===== src/rtl/keypad_scan_ctrl_if.sv =====
// Key handshake between the keypad scanner (master) and the calculator FSM (slave).
// key_held is a status line that travels with the handshake.
interface keypad_scan_ctrl_if;
  logic [3:0] key_code;
  logic       key_valid;
  logic       key_ready;
  logic       key_held;

  modport master (
    output key_code,
    output key_valid,
    output key_held,
    input  key_ready
  );

  modport slave (
    input  key_code,
    input  key_valid,
    input  key_held,
    output key_ready
  );
endinterface


===== src/rtl/keypad_scan_ctrl.sv =====
// 4x4 active-low keypad scanner: drives one column at a time, debounces press and release,
// and hands one 4-bit code (row*4 + col) per physical press to the consumer.
module keypad_scan_ctrl #(
  parameter int unsigned SETTLE_CYCLES = 1000,
  parameter int unsigned DB_CYCLES     = 1000000
) (
  input  logic                      clk,
  input  logic                      rst,
  input  logic [3:0]                row_n,
  output logic [3:0]                col_n,
  keypad_scan_ctrl_if.master        key_if
);

  localparam logic [26:0] SettleLast = 27'(SETTLE_CYCLES - 1);
  localparam logic [26:0] DbLast     = 27'(DB_CYCLES - 1);

  typedef enum logic [2:0] {
    StScanDrive,
    StSample,
    StDebounce,
    StPresent,
    StWaitRelease
  } state_e;

  state_e      state_q, state_d;
  logic [3:0]  sync_q, rows_s_q;
  logic [1:0]  col_idx_q, col_idx_d;
  logic [26:0] cnt_q, cnt_d;
  logic [1:0]  row_cap_q, row_cap_d;
  logic [3:0]  pat_cap_q, pat_cap_d;
  logic [3:0]  key_code_q, key_code_d;
  logic        key_valid_q, key_valid_d;
  logic        key_held_q, key_held_d;

  logic        rows_idle;
  logic        pat_stable;
  logic        settle_done;
  logic        db_done;
  logic        xfer;
  logic [1:0]  low_row;

  assign rows_idle   = (rows_s_q == 4'b1111);
  assign pat_stable  = (rows_s_q == pat_cap_q);
  assign settle_done = (cnt_q == SettleLast);
  assign db_done     = (cnt_q == DbLast);
  assign xfer        = (state_q == StPresent) && key_valid_q && key_if.key_ready;

  // Lowest-numbered low row wins when several rows are pressed on one column.
  always_comb begin
    low_row = 2'd3;
    if (!rows_s_q[0]) begin
      low_row = 2'd0;
    end else if (!rows_s_q[1]) begin
      low_row = 2'd1;
    end else if (!rows_s_q[2]) begin
      low_row = 2'd2;
    end
  end

  // State and datapath registers.
  always_ff @(posedge clk) begin
    if (rst) begin
      state_q     <= StScanDrive;
      sync_q      <= 4'b1111;
      rows_s_q    <= 4'b1111;
      col_idx_q   <= 2'd0;
      cnt_q       <= '0;
      row_cap_q   <= 2'd0;
      pat_cap_q   <= 4'b1111;
      key_code_q  <= 4'd0;
      key_valid_q <= 1'b0;
      key_held_q  <= 1'b0;
    end else begin
      state_q     <= state_d;
      sync_q      <= row_n;
      rows_s_q    <= sync_q;
      col_idx_q   <= col_idx_d;
      cnt_q       <= cnt_d;
      row_cap_q   <= row_cap_d;
      pat_cap_q   <= pat_cap_d;
      key_code_q  <= key_code_d;
      key_valid_q <= key_valid_d;
      key_held_q  <= key_held_d;
    end
  end

  // Next-state logic.
  always_comb begin
    state_d = state_q;
    unique case (state_q)
      StScanDrive: begin
        if (settle_done) state_d = StSample;
      end
      StSample: begin
        state_d = rows_idle ? StScanDrive : StDebounce;
      end
      StDebounce: begin
        if (!pat_stable) begin
          state_d = StScanDrive;
        end else if (db_done) begin
          state_d = StPresent;
        end
      end
      StPresent: begin
        if (xfer) state_d = StWaitRelease;
      end
      StWaitRelease: begin
        if (rows_idle && db_done) state_d = StScanDrive;
      end
      default: state_d = StScanDrive;
    endcase
  end

  // Counter, column, capture and output register updates.
  always_comb begin
    cnt_d       = cnt_q;
    col_idx_d   = col_idx_q;
    row_cap_d   = row_cap_q;
    pat_cap_d   = pat_cap_q;
    key_code_d  = key_code_q;
    key_valid_d = key_valid_q;
    key_held_d  = key_held_q;
    unique case (state_q)
      StScanDrive: begin
        cnt_d = settle_done ? '0 : cnt_q + 27'd1;
      end
      StSample: begin
        if (!rows_idle) begin
          pat_cap_d = rows_s_q;
          row_cap_d = low_row;
        end else begin
          col_idx_d = col_idx_q + 2'd1;
        end
      end
      StDebounce: begin
        if (!pat_stable) begin
          // Bounce: restart the scan from column 0.
          cnt_d     = '0;
          col_idx_d = 2'd0;
        end else if (db_done) begin
          key_code_d  = {row_cap_q, col_idx_q};
          key_valid_d = 1'b1;
          key_held_d  = 1'b1;
          cnt_d       = '0;
        end else begin
          cnt_d = cnt_q + 27'd1;
        end
      end
      StPresent: begin
        if (xfer) key_valid_d = 1'b0;
      end
      StWaitRelease: begin
        // Any low row, including a different key, restarts the release count.
        if (!rows_idle) begin
          cnt_d = '0;
        end else if (db_done) begin
          key_held_d = 1'b0;
          cnt_d      = '0;
          col_idx_d  = 2'd0;
        end else begin
          cnt_d = cnt_q + 27'd1;
        end
      end
      default: ;
    endcase
  end

  assign col_n            = ~(4'b0001 << col_idx_q);
  assign key_if.key_code  = key_code_q;
  assign key_if.key_valid = key_valid_q;
  assign key_if.key_held  = key_held_q;

endmodule


===== src/flat_wrapper.sv =====
// flat-port wrapper written by rule: the top's interface ports become plain ports
module keypad_scan_ctrl_flat 
#(
  parameter int unsigned SETTLE_CYCLES = 1000,
  parameter int unsigned DB_CYCLES     = 1000000
)
  (clk, rst, row_n, col_n, key_if_key_code, key_if_key_valid, key_if_key_held, key_if_key_ready);
  keypad_scan_ctrl_if key_if_i ();
  input  logic clk;
  input  logic rst;
  input  logic [3:0] row_n;
  output logic [3:0] col_n;
  output wire logic [$bits(key_if_i.key_code)-1:0] key_if_key_code;
  output wire logic [$bits(key_if_i.key_valid)-1:0] key_if_key_valid;
  output wire logic [$bits(key_if_i.key_held)-1:0] key_if_key_held;
  input wire logic [$bits(key_if_i.key_ready)-1:0] key_if_key_ready;
  assign key_if_key_code = key_if_i.key_code;
  assign key_if_key_valid = key_if_i.key_valid;
  assign key_if_key_held = key_if_i.key_held;
  assign key_if_i.key_ready = key_if_key_ready;
  keypad_scan_ctrl #(.SETTLE_CYCLES(SETTLE_CYCLES), .DB_CYCLES(DB_CYCLES)) u_core (.clk(clk), .rst(rst), .row_n(row_n), .col_n(col_n), .key_if(key_if_i));
endmodule

===== config.mk =====
export PLATFORM = asap7
export DESIGN_NAME = keypad_scan_ctrl_flat
export DESIGN_NICKNAME = d
export VERILOG_FILES = /design/src/rtl/keypad_scan_ctrl_if.sv /design/src/rtl/keypad_scan_ctrl.sv /design/src/flat_wrapper.sv
export SDC_FILE = /design/constraint.sdc
export NUM_CORES = 1
export LEC_CHECK = 0
export BUFFER_PORTS_ARGS = -buffer_cell BUFx2_ASAP7_75t_R
export CORE_ASPECT_RATIO = 0.8
export CORE_MARGIN = 1
export CORE_UTILIZATION = 30
export CORNER = TC
export CTS_BUF_LIST = BUFx16f_ASAP7_75t_R
export DETAILED_ROUTE_END_ITERATION = 6
export SYNTH_ARGS = -nofsm -noshare
export SYNTH_HDL_FRONTEND = slang
export SYNTH_SLANG_ARGS = --single-unit

===== constraint.sdc =====
# times in ps, capacitances in fF
create_clock -name clk -period 650 [get_ports clk]
set_clock_uncertainty 10 [all_clocks]
set_input_delay 32.5 -clock clk [delete_from_list [all_inputs] [get_ports clk]]
set_output_delay 32.5 -clock clk [all_outputs]
set_load 0.5 [all_outputs]

* After elaboration in Yosys (flattened, before gate mapping)
Cells that the tools add are included.
W data, S select, Z words.
** Storage, ports and cells
- Bits in registers :: 52
- Bits of input ports :: 7
** Operators by class
- Shift-type cells :: 1
- Add/sub/neg operators :: 2
- Bitwise logic cells :: 2
- Multiplexer cells :: 27
- Eq/ne operators :: 18
- Reduce and logical (&&, ||, !) cells :: 14
** Operators with widths (number)
- $mux W27 :: 4
- $pmux W27 S3 :: 1
- $add A27 B1 Y27 const B :: 1
- $eq A27 B10 Y1 const B :: 1
- $eq A27 B20 Y1 const B :: 1
- $ne A2 B1 Y1 const B :: 8
- $mux W3 :: 5
- $pmux W3 S5 :: 1
- $mux W2 :: 7
- $reduce_and A5 Y1 :: 2
- $reduce_and A4 Y1 :: 2
- $eq A3 B2 Y1 const B :: 2
- $mux W1 :: 6
- $pmux W2 S3 :: 1
- $reduce_bool A3 Y1 :: 2
- $eq A4 B4 Y1 :: 1
- $eq A4 B4 Y1 const B :: 1
- $not A4 Y4 :: 1
- $pmux W1 S2 :: 2
- $reduce_bool A2 Y1 :: 2
- $shl A1 B2 Y4 const A :: 1
- $eq A3 B1 Y1 const B :: 1
- $eq A3 B3 Y1 const B :: 1
- $logic_and A1 B1 Y1 :: 3
- 7 further kinds :: 7

* Longest topological paths before layout
Gate-level depths: netlist (run 1).
- Word-level depth :: 5
- Gate-level depth with buffers :: 9
- Depth with buffers taken out :: 6

* Worst setup path before layout (run 1)
Ideal clock, no wire load.
- Path kind :: register -> register
- From :: register u_core.cnt_q[3]
- To :: register u_core.cnt_q[18]
- Data required time :: 625.2 ps
- Path slack :: 267.9 ps
- Stages on the path, launching flop included :: 8
- Period minus slack after synthesis :: 382.1 ps
- Setup time :: 14.8 ps
- Arrival time :: 357.3 ps
- Path through :: DFFHQNx1 > OR5x1 > OR4x1 > BUFx6f > OR4x1 > OR5x1 > XOR2x2 > AND2x4
** Between the ends
- Longest elaborated chain between the ends :: 4
- Elaborated cells between the ends (all ways) :: 8
- Classes of those cells :: 1 x add/sub; 2 x eq/ne; 5 x mux
** Ends and longest elaborated chain
- from (decl) :: line keypad_scan_ctrl.sv:28 : logic [26:0] cnt_q, cnt_d;
- from (signal assigned) :: line keypad_scan_ctrl.sv:78 : cnt_q <= cnt_d;
- $add A27 B1 Y27 or $eq A27 B20 Y1 (tied branches)
- $mux W27 :: line keypad_scan_ctrl.sv:140, keypad_scan_ctrl.sv:156
- $mux W27 (on tied branches) :: line keypad_scan_ctrl.sv:154, keypad_scan_ctrl.sv:136
- $pmux W27 S3 (*) :: line keypad_scan_ctrl.sv:123 : unique case (state_q)
Every way passes the cells marked *; elsewhere a longest branch is shown, timed or not.
A chain may end at the register's enable or synchronous reset.

* Final worst setup path (run 1)
- From :: register u_core.state_q[0]
- To :: register u_core.cnt_q[18]
** Between the ends
- Longest elaborated chain between the ends :: 2
- Elaborated cells between the ends (all ways) :: 5
- Classes of those cells :: 2 x eq/ne; 1 x mux; 2 x reduce/logical
** Ends and longest elaborated chain
- from (decl) :: line keypad_scan_ctrl.sv:25 : state_e state_q, state_d;
- from (signal assigned) :: line keypad_scan_ctrl.sv:63 : state_q <= StScanDrive;
- from (signal assigned) :: line keypad_scan_ctrl.sv:74 : state_q <= state_d;
- $eq A3 B3 Y1, or another cell as far along :: line keypad_scan_ctrl.sv:123
- $pmux W27 S3 or $reduce_bool A3 Y1 (tied branches)
Parallel ways exist; a longest one is shown, timed or not.

==> out/metrics.yaml, run 1 <==
fin_crit_sh_pct: 67.7
final_area_um2: 41.7
synth.ff_latch_count: 52
wl_um: 609
synth_flop_cell: "DFFHQNx1"
status: "completed"
die_area_um2: 173
synth_top_area_share_pct: 40.7
synth_cells: 282
cts_buffers: 5
area_growth_pct: 11.9
pin_count: 17
cts-root-buf: "BUFx16f"
holdCritPathClass: "input pin to flip-flop"
path_cells: "OAI21x1, OR4x1, OR4x1, OR5x1, XOR2x2, AND2x4"
vias: 2418
insertion_delay_ps: 42
final_common_cell: "DFFHQNx1"
fin_tns_setup_ps: 0
diodes: 0
slowest_delay_ps: 98
nets: 301
final_cell_mix: "52 x DFFHQNx1, 29 x NAND2x1, 24 x INVx1, 24 x OR3x1, 16 x BUFx2"
drc: 0
leakagePower_nw: 38.6
rows: 36
cts_resized: 0
rrSetupSlack_ps: 210
drtIter0Drc: 58
drv_slew: 0
critPathLaunchType: "flip-flop"
hpwlAfterDp_um: 454
synth_seq_area_share_pct: 40.7
hold_violations: 0
yosys_warnings: 1
ys_async_sr_fraction_pct: 0
slew_headroom_pct: 65.0
setup_viol: 0
h-tree-depth: 2
place_area_um2: 39.7
grt_pass1_wl_mm: 1.03
die_w_um: 14.5
required_ps: 669
path_class: "flip-flop to flip-flop"
drv_cap: 0
arrival_ps: 459
grt-ovfl-total: 0
grt_max_degree: 28
post-cts-setup-buffers: 0
cts.sinks: 52
nFillCells: 559
tightestPinTransition_ps: 112
path_common_cell: "OR4x1"
cts_buffer_depth: 2
cp_slowest_cell: "DFFHQNx1"
ys_types: 28
initial_utilization_pct: 30.9
critPathBufInv: 0
fmax_mhz: 2270
syn_nets: 289
core-area_um2: 121
track_usage_pct: 4.42
p_per_area_nw_per_um2: 6670
netlist_area_um2: 37.3
rsz0062_at_grt: "false"
ant_nets: 0
grt_pass1_vias: 2241
cts_hold_buf: 0
synth_area_leaders: "DFFHQNx1 41%, NAND2x1 6.8%, OR3x1 5.6%"
vias_per_cell: 6.59
finish.utilization_pct: 34.6
cts_tree: "built"
period_needed_ps: 440
cpLargestDelayFamily: "simple AND/OR/NAND/NOR gates"
portBuffers: 16
die_h_um: 12.0
wl_per_cell_um: 1.66
drt_pass1_iterations: 4
ir_worst_vdd_v: 0.00202
place_congestion: 0.527
clk_pin_slew_ps: 14
syn_avg_cell_area_um2: 0.132
drive_above_1_share_pct: 27.1
critPathCaptureType: "flip-flop"
path_max_fanout: 13
yosysTopAreaCell: "DFFHQNx1"
[area by class of cell]
cell class                 instances  area, um^2  area share (%)
multi-input combinational        195        20.2            48.4
sequential                        52        15.2            36.3
tap                               72        2.10            5.03
clock buffer                       6        1.92            4.61
timing repair buffer              16        1.17            2.80
inverter                          24        1.05            2.52
clock inverter                     2       0.131           0.314
[logic make-up after synthesis]
logic type | share of synthesized area [%]
flip-flops | 40.7
buffers and inverters | 5.16
AND/OR/NAND/NOR | 33.2
XOR/XNOR | 7.31
AO/OA/AOI/OAI | 13.6
[through the flow]
step                      setup slack [ps]  power, mW  std cells  hold WS (ps)
after floorplan                        268      0.175        282          31.9
after global placement                 215      0.179        359          35.8
after detailed placement               210      0.180        359          36.0
after CTS                              212      0.280        367          3.05
after global routing                   196      0.286        367          1.93
final                                  210      0.278        367          2.74
[cells in the mapped netlist, drive strengths merged (3+ instances only)]
master	count
OR5	9
AOI21	6
NAND2	29
AND3	16
OR2	10
AO21	13
OR3	24
XOR2	11
BUF	11
DFFHQN	52
AND4	9
INV	24
OAI21	10
AND2	16
OR4	10
XNOR2	6
OA21	3
OA211	8
NOR2	7
[registers in the layout (all words and copies together), names as in the netlist]
name	count
u_core.row_cap_q	2
u_core.key_if.key_code	4
u_core.key_if.key_valid	1
u_core.key_if.key_held	1
u_core.col_idx_q	2
u_core.cnt_q	27
u_core.pat_cap_q	4
u_core.state_q	3
u_core.sync_q	4
u_core.rows_s_q	4
[per-layer routing]
metal | routed length (um) | global-route usage [%]
M2 | 293 | 11.9
M3 | 250 | 7.27
M4 | 55 | 1.51
M5 | 9 | 1.15
M6 | 0 | 0
M7 | 0 | 0
[path summary, 6_finish.rpt]
path | depth (start not counted) | startpoint | endpoint
setup / recovery | 6 | u_core.state_q[0] | u_core.cnt_q[18]
hold reg to reg | 1 | u_core.sync_q[3] | u_core.rows_s_q[3]
hold / removal | 2 | row_n[0] | u_core.sync_q[0]
setup reg to reg | 6 | u_core.state_q[0] | u_core.cnt_q[18]
[where the power goes]
part | total, mW | internal, mW | leakage (nW) | switching (mW)
Sequential | 0.117 | 0.106 | 11.4 | 0.0112
Combinational | 0.0597 | 0.0271 | 24.0 | 0.0326
Clock | 0.101 | 0.0647 | 3.20 | 0.0366
(Power assumes the default switching activity.)
==> inputs of run 2 (changes only) <==
- clock period: 650 -> 400 ps (I/O delays scaled with it)
==> out/metrics.yaml, run 2 (same netlist as run 1, synthesis figures left out) <==
grt_pass1_wl_mm: 1.04  # was 1.03 mm
insertion_delay_ps: 41  # was 42 ps
drtIter0Drc: 39  # was 58
cts.sinks: 52  # unchanged
pin_count: 17  # unchanged
wl_m4_um: 44  # was 55 um
cts_tree: "built"  # unchanged
nets: 317  # was 301
status: "completed"  # unchanged
drv_cap: 0  # unchanged
rows: 36  # unchanged
hold_violations: 0  # unchanged
die_h_um: 12.0  # unchanged
initial_utilization_pct: 30.9  # unchanged
vias_per_cell: 6.51  # was 6.59
slew_headroom_pct: 70.7  # was 65.0%
area_growth_pct: 14.8  # was 11.9%
p_per_area_nw_per_um2: 10400  # was 6670 nW/um^2
setup_viol: 0  # unchanged
hpwlAfterDp_um: 485  # was 454 um
critPathCaptureType: "flip-flop"  # unchanged
tightestPinTransition_ps: 93.7  # was 112 ps
wl_per_cell_um: 1.68  # was 1.66 um
drc: 0  # unchanged
h-tree-depth: 2  # unchanged
largest_register_ffs: 27  # unchanged
critPathLaunchType: "flip-flop"  # unchanged
final_common_cell: "DFFHQNx1"  # unchanged
place_area_um2: 40.7  # was 39.7 um^2
cts-root-buf: "BUFx16f"  # unchanged
nFillCells: 542  # was 559
ant_nets: 0  # unchanged
cts_buffers: 5  # unchanged
place_congestion: 0.544  # was 0.527
die_area_um2: 173  # unchanged
fmax_mhz: 2610  # was 2270 MHz
grt_max_degree: 17  # was 28
wl_m3_um: 260  # was 250 um
diodes: 0  # unchanged
reg2reg_from: "u_core.cnt_q[1]"  # was u_core.state_q[0]
grt_pass1_vias: 2244  # was 2241
path_max_fanout: 14  # was 13
track_usage_pct: 4.61  # was 4.42%
rrSetupSlack_ps: 17  # was 210 ps
reg2reg_to: "u_core.cnt_q[0]"  # was u_core.cnt_q[18]
rsz0062_at_grt: "false"  # unchanged
regMostFlops: "u_core.cnt_q"  # unchanged
core-area_um2: 121  # unchanged
holdPathEnd: "u_core.key_if.key_valid"  # was u_core.sync_q[0]
drv_slew: 0  # unchanged
fin_crit_sh_pct: 95.7  # was 67.7%
drt_pass1_iterations: 4  # unchanged
holdCritPathClass: "input pin to flip-flop"  # unchanged
min_from: "key_if_key_ready"  # was row_n[0]
clk_pin_slew_ps: 13  # was 14 ps
ir_worst_vdd_v: 0.00259  # was 0.00202 V
wl_um: 642  # was 609 um
reg2reg_depth: 7  # was 6
grt-ovfl-total: 0  # unchanged
worstHoldPathCells: 3  # was 2
leakagePower_nw: 40.4  # was 38.6 nW
fin_tns_setup_ps: 0  # unchanged
post-place-cells: 371  # was 359
vias: 2492  # was 2418
die_w_um: 14.5  # unchanged
drive_above_1_share_pct: 30.9  # was 27.1%
wl_m2_um: 322  # was 293 um
final_area_um2: 42.8  # was 41.7 um^2
period_needed_ps: 383  # was 440 ps
cts_buffer_depth: 2  # unchanged
portBuffers: 16  # unchanged
required_ps: 428  # was 669 ps
path_class: "flip-flop to flip-flop"  # unchanged
arrival_ps: 411  # was 459 ps
finish.utilization_pct: 35.4  # was 34.6%
final_cell_mix: "52 x DFFHQNx1, 29 x NAND2x1, 24 x INVx1, 24 x OR3x1, 20 x BUFx2"  # was 52 x DFFHQNx1, 29 x NAND2x1, 24 x INVx1, 24 x OR3x1, 16 x BUFx2
final_cells: 383  # was 367
power_uw: 444  # was 278 uW
[run 2: cell types whose count changed in the layout (fill, tap and decap cells not counted), sizes merged]
cell,previous run,this run
BUF,22,37
INV,26,27
[run 2: cell type report]
class	count	area (um^2)	area share (%)
Multi-Input combinational cell	195	20.2	47.2
Sequential cell	52	15.2	35.4
Timing Repair Buffer	32	2.51	5.86
Tap cell	72	2.10	4.91
Clock buffer	5	1.60	3.75
Inverter	24	1.05	2.45
Clock inverter	3	0.175	0.409
[run 2: report_power, final]
group	leakage (nW)	switching (mW)	internal [mW]
clock network	2.71	0.0571	0.0884
registers	11.4	0.0112	0.173
logic	26.3	0.0623	0.0517
[run 2: worst max path at each step]
stage / depth (start not counted) / from / to
3_5_place_dp: 7 / u_core.cnt_q[1] / u_core.cnt_q[0]
4_1_cts: 7 / u_core.cnt_q[1] / u_core.cnt_q[20]
2_1_floorplan: 7 / u_core.cnt_q[3] / u_core.cnt_q[18]
3_3_place_gp: 7 / u_core.cnt_q[1] / u_core.cnt_q[0]
5_1_grt: 7 / u_core.cnt_q[1] / u_core.cnt_q[7]
6_report: 7 / u_core.cnt_q[1] / u_core.cnt_q[0]
[run 2: what timing repair did]
| item | CTS | global route |
|---|---|---|
| setup buffers | 0 | 0 |
| hold buffers | 4 | 0 |
| resized for setup | 0 | 0 |
| hold endpoints to repair | 4 | 0 |
[run 2: per-stage QoR]
| stage | worst slack (ps) | hold WS, ps |
|---|---|---|
| floorplan | 17.9 | 19.4 |
| global placement | 24.6 | 35.9 |
| detailed placement | 21.2 | 36.2 |
| CTS | 17.0 | 3.40 |
| global route | 9.74 | 4.74 |
| finish | 17.3 | 4.17 |
[run 2: routing by layer]
metal	up-vias	part of all wire [%]	track usage, %
M1	1037	-	-
M2	1356	50	12.7
M3	87	40	7.25
M4	12	6.9	1.51
M5	0	2.2	1.39
M6	0	0	0
M7	-	0	0
[run 2: critical path, stage by stage (launching register included)]
cell      delay (ps)
DFFHQNx1          63
OR5x1             61
OR5x1             48
OR5x1             60
OA21x2            26
OA31x2            41
BUFx3             39
AND2x2            27
==> inputs of run 3 (changes only) <==
- CORE_ASPECT_RATIO: 0.8 -> default
- RECOVER_POWER: default -> 50
==> out/metrics.yaml, run 3 (same netlist as run 1, synthesis figures left out) <==
insertion_delay_ps: 42  # was 41 ps
rsz0062_at_grt: "false"  # unchanged
hold_violations: 0  # unchanged
drc: 0  # unchanged
cts_resized: 0  # unchanged
core-area_um2: 120  # was 121 um^2
path_max_fanout: 19  # was 14
wl_m4_um: 25  # was 44 um
die_area_um2: 173  # about the same
dp_slack_ps: 22.2  # was 21.2 ps
drv_slew: 0  # unchanged
grt_max_degree: 20  # was 17
cts-root-buf: "BUFx16f"  # unchanged
die_w_um: 13.1  # was 14.5 um
ir_worst_vdd_v: 0.00443  # was 0.00259 V
setup_viol: 0  # unchanged
fin_tns_setup_ps: 0  # unchanged
cts_tree: "built"  # unchanged
path_class: "flip-flop to flip-flop"  # unchanged
hold_slack_ps: 2.27  # was 4.17 ps
place_area_um2: 41.3  # was 40.7 um^2
portBuffers: 16  # unchanged
final_cells: 395  # was 383
power_uw: 485  # was 444 uW
place_congestion: 0.505  # was 0.544
final_common_cell: "DFFHQNx1"  # unchanged
holdCritPathClass: "input pin to flip-flop"  # unchanged
grt_pass1_wl_mm: 1.09  # was 1.04 mm
drive_above_1_share_pct: 31.7  # was 30.9%
area_growth_pct: 17.9  # was 14.8%
period_needed_ps: 384  # was 383 ps
largest_register_ffs: 27  # unchanged
slew_headroom_pct: 72.3  # was 70.7%
cts.sinks: 52  # unchanged
p_per_area_nw_per_um2: 11000  # was 10400 nW/um^2
rows: 40  # was 36
arrival_ps: 412  # was 411 ps
critPathLaunchType: "flip-flop"  # unchanged
cts_buffer_depth: 2  # unchanged
fmax_mhz: 2600  # was 2610 MHz
required_ps: 428  # about the same
clk_pin_slew_ps: 14  # was 13 ps
nFillCells: 535  # was 542
drt_pass1_iterations: 3  # was 4
multi_input_area_um2: 20.2  # unchanged
regMostFlops: "u_core.cnt_q"  # unchanged
h-tree-depth: 2  # unchanged
drv_cap: 0  # unchanged
leakagePower_nw: 42.1  # was 40.4 nW
final_cell_mix: "52 x DFFHQNx1, 29 x NAND2x1, 24 x INVx1, 24 x OR3x1, 20 x BUFx2"  # unchanged
hpwlAfterDp_um: 472  # was 485 um
status: "completed"  # unchanged
tightestPinTransition_ps: 88.7  # was 93.7 ps
die_h_um: 13.1  # was 12.0 um
finish.utilization_pct: 36.8  # was 35.4%
vias: 2529  # was 2492
wl_m2_um: 284  # was 322 um
fin_crit_sh_pct: 96.0  # was 95.7%
wl_per_cell_um: 1.60  # was 1.68 um
setup_slack_ps: 16.0  # was 17.3 ps
pin_count: 17  # unchanged
grt_pass1_vias: 2461  # was 2244
initial_utilization_pct: 31.2  # was 30.9%
ant_nets: 0  # unchanged
post-place-cells: 383  # was 371
cts_buffers: 5  # unchanged
post-cts-setup-buffers: 0  # unchanged
critPathCaptureType: "flip-flop"  # unchanged
wl_m3_um: 310  # was 260 um
drtIter0Drc: 75  # was 39
nets: 321  # was 317
track_usage_pct: 4.57  # was 4.61%
regArea_um2: 15.2  # unchanged
wl_um: 633  # was 642 um
grt-ovfl-total: 0  # unchanged
final_area_um2: 43.9  # was 42.8 um^2
diodes: 0  # unchanged
vias_per_cell: 6.40  # was 6.51
[run 3: final timing paths]
| path | cells after the start | from | endpoint | slack, ps |
|---|---|---|---|---|
| max | 7 | u_core.cnt_q[2] | u_core.cnt_q[9] | 16 |
| min | 3 | key_if_key_ready | u_core.key_if.key_valid | 2 |
| max reg2reg | 7 | u_core.cnt_q[2] | u_core.cnt_q[9] | 16 |
| min reg2reg | 1 | u_core.sync_q[0] | u_core.rows_s_q[0] | 36 |
[run 3: final cells by class]
class | count | share of cell area [%]
clock inverters | 1 | 0.232
flip-flops and latches | 52 | 34.5
multi-input cells | 195 | 46.0
inverters | 24 | 2.39
clock buffers | 7 | 5.11
well taps | 80 | 5.31
repair buffers | 36 | 6.50
[run 3: critical path, stage by stage, from the launching register on]
cell,delay [ps]
DFFHQNx1,59
OR5x1,62
OR5x1,50
OR5x1,60
OA21x2,26
OA31x2,44
BUFx3,39
AND2x2,24
[run 3: where the power goes]
group          total (mW)  switching [mW]  internal (mW)
Sequential          0.183          0.0102          0.173
Clock               0.184          0.0618          0.122
Combinational       0.119          0.0637         0.0548
Total               0.485           0.136          0.349
[run 3: per-layer routing]
| metal | track usage (%) | vias up | part of all wire [%] |
|---|---|---|---|
| M6 | 0 | 0 | 0 |
| M1 | - | 1045 | - |
| M5 | 1.26 | 0 | 1.9 |
| M4 | 1.06 | 12 | 3.9 |
| M2 | 10.8 | 1404 | 45 |
| M3 | 9.09 | 68 | 49 |
| M7 | 0 | - | 0 |
[run 3: timing repair]
item                                    CTS  global route
endpoints found under the setup margin    0             0
hold buffers                              4             0
endpoints found under the hold margin     4             0
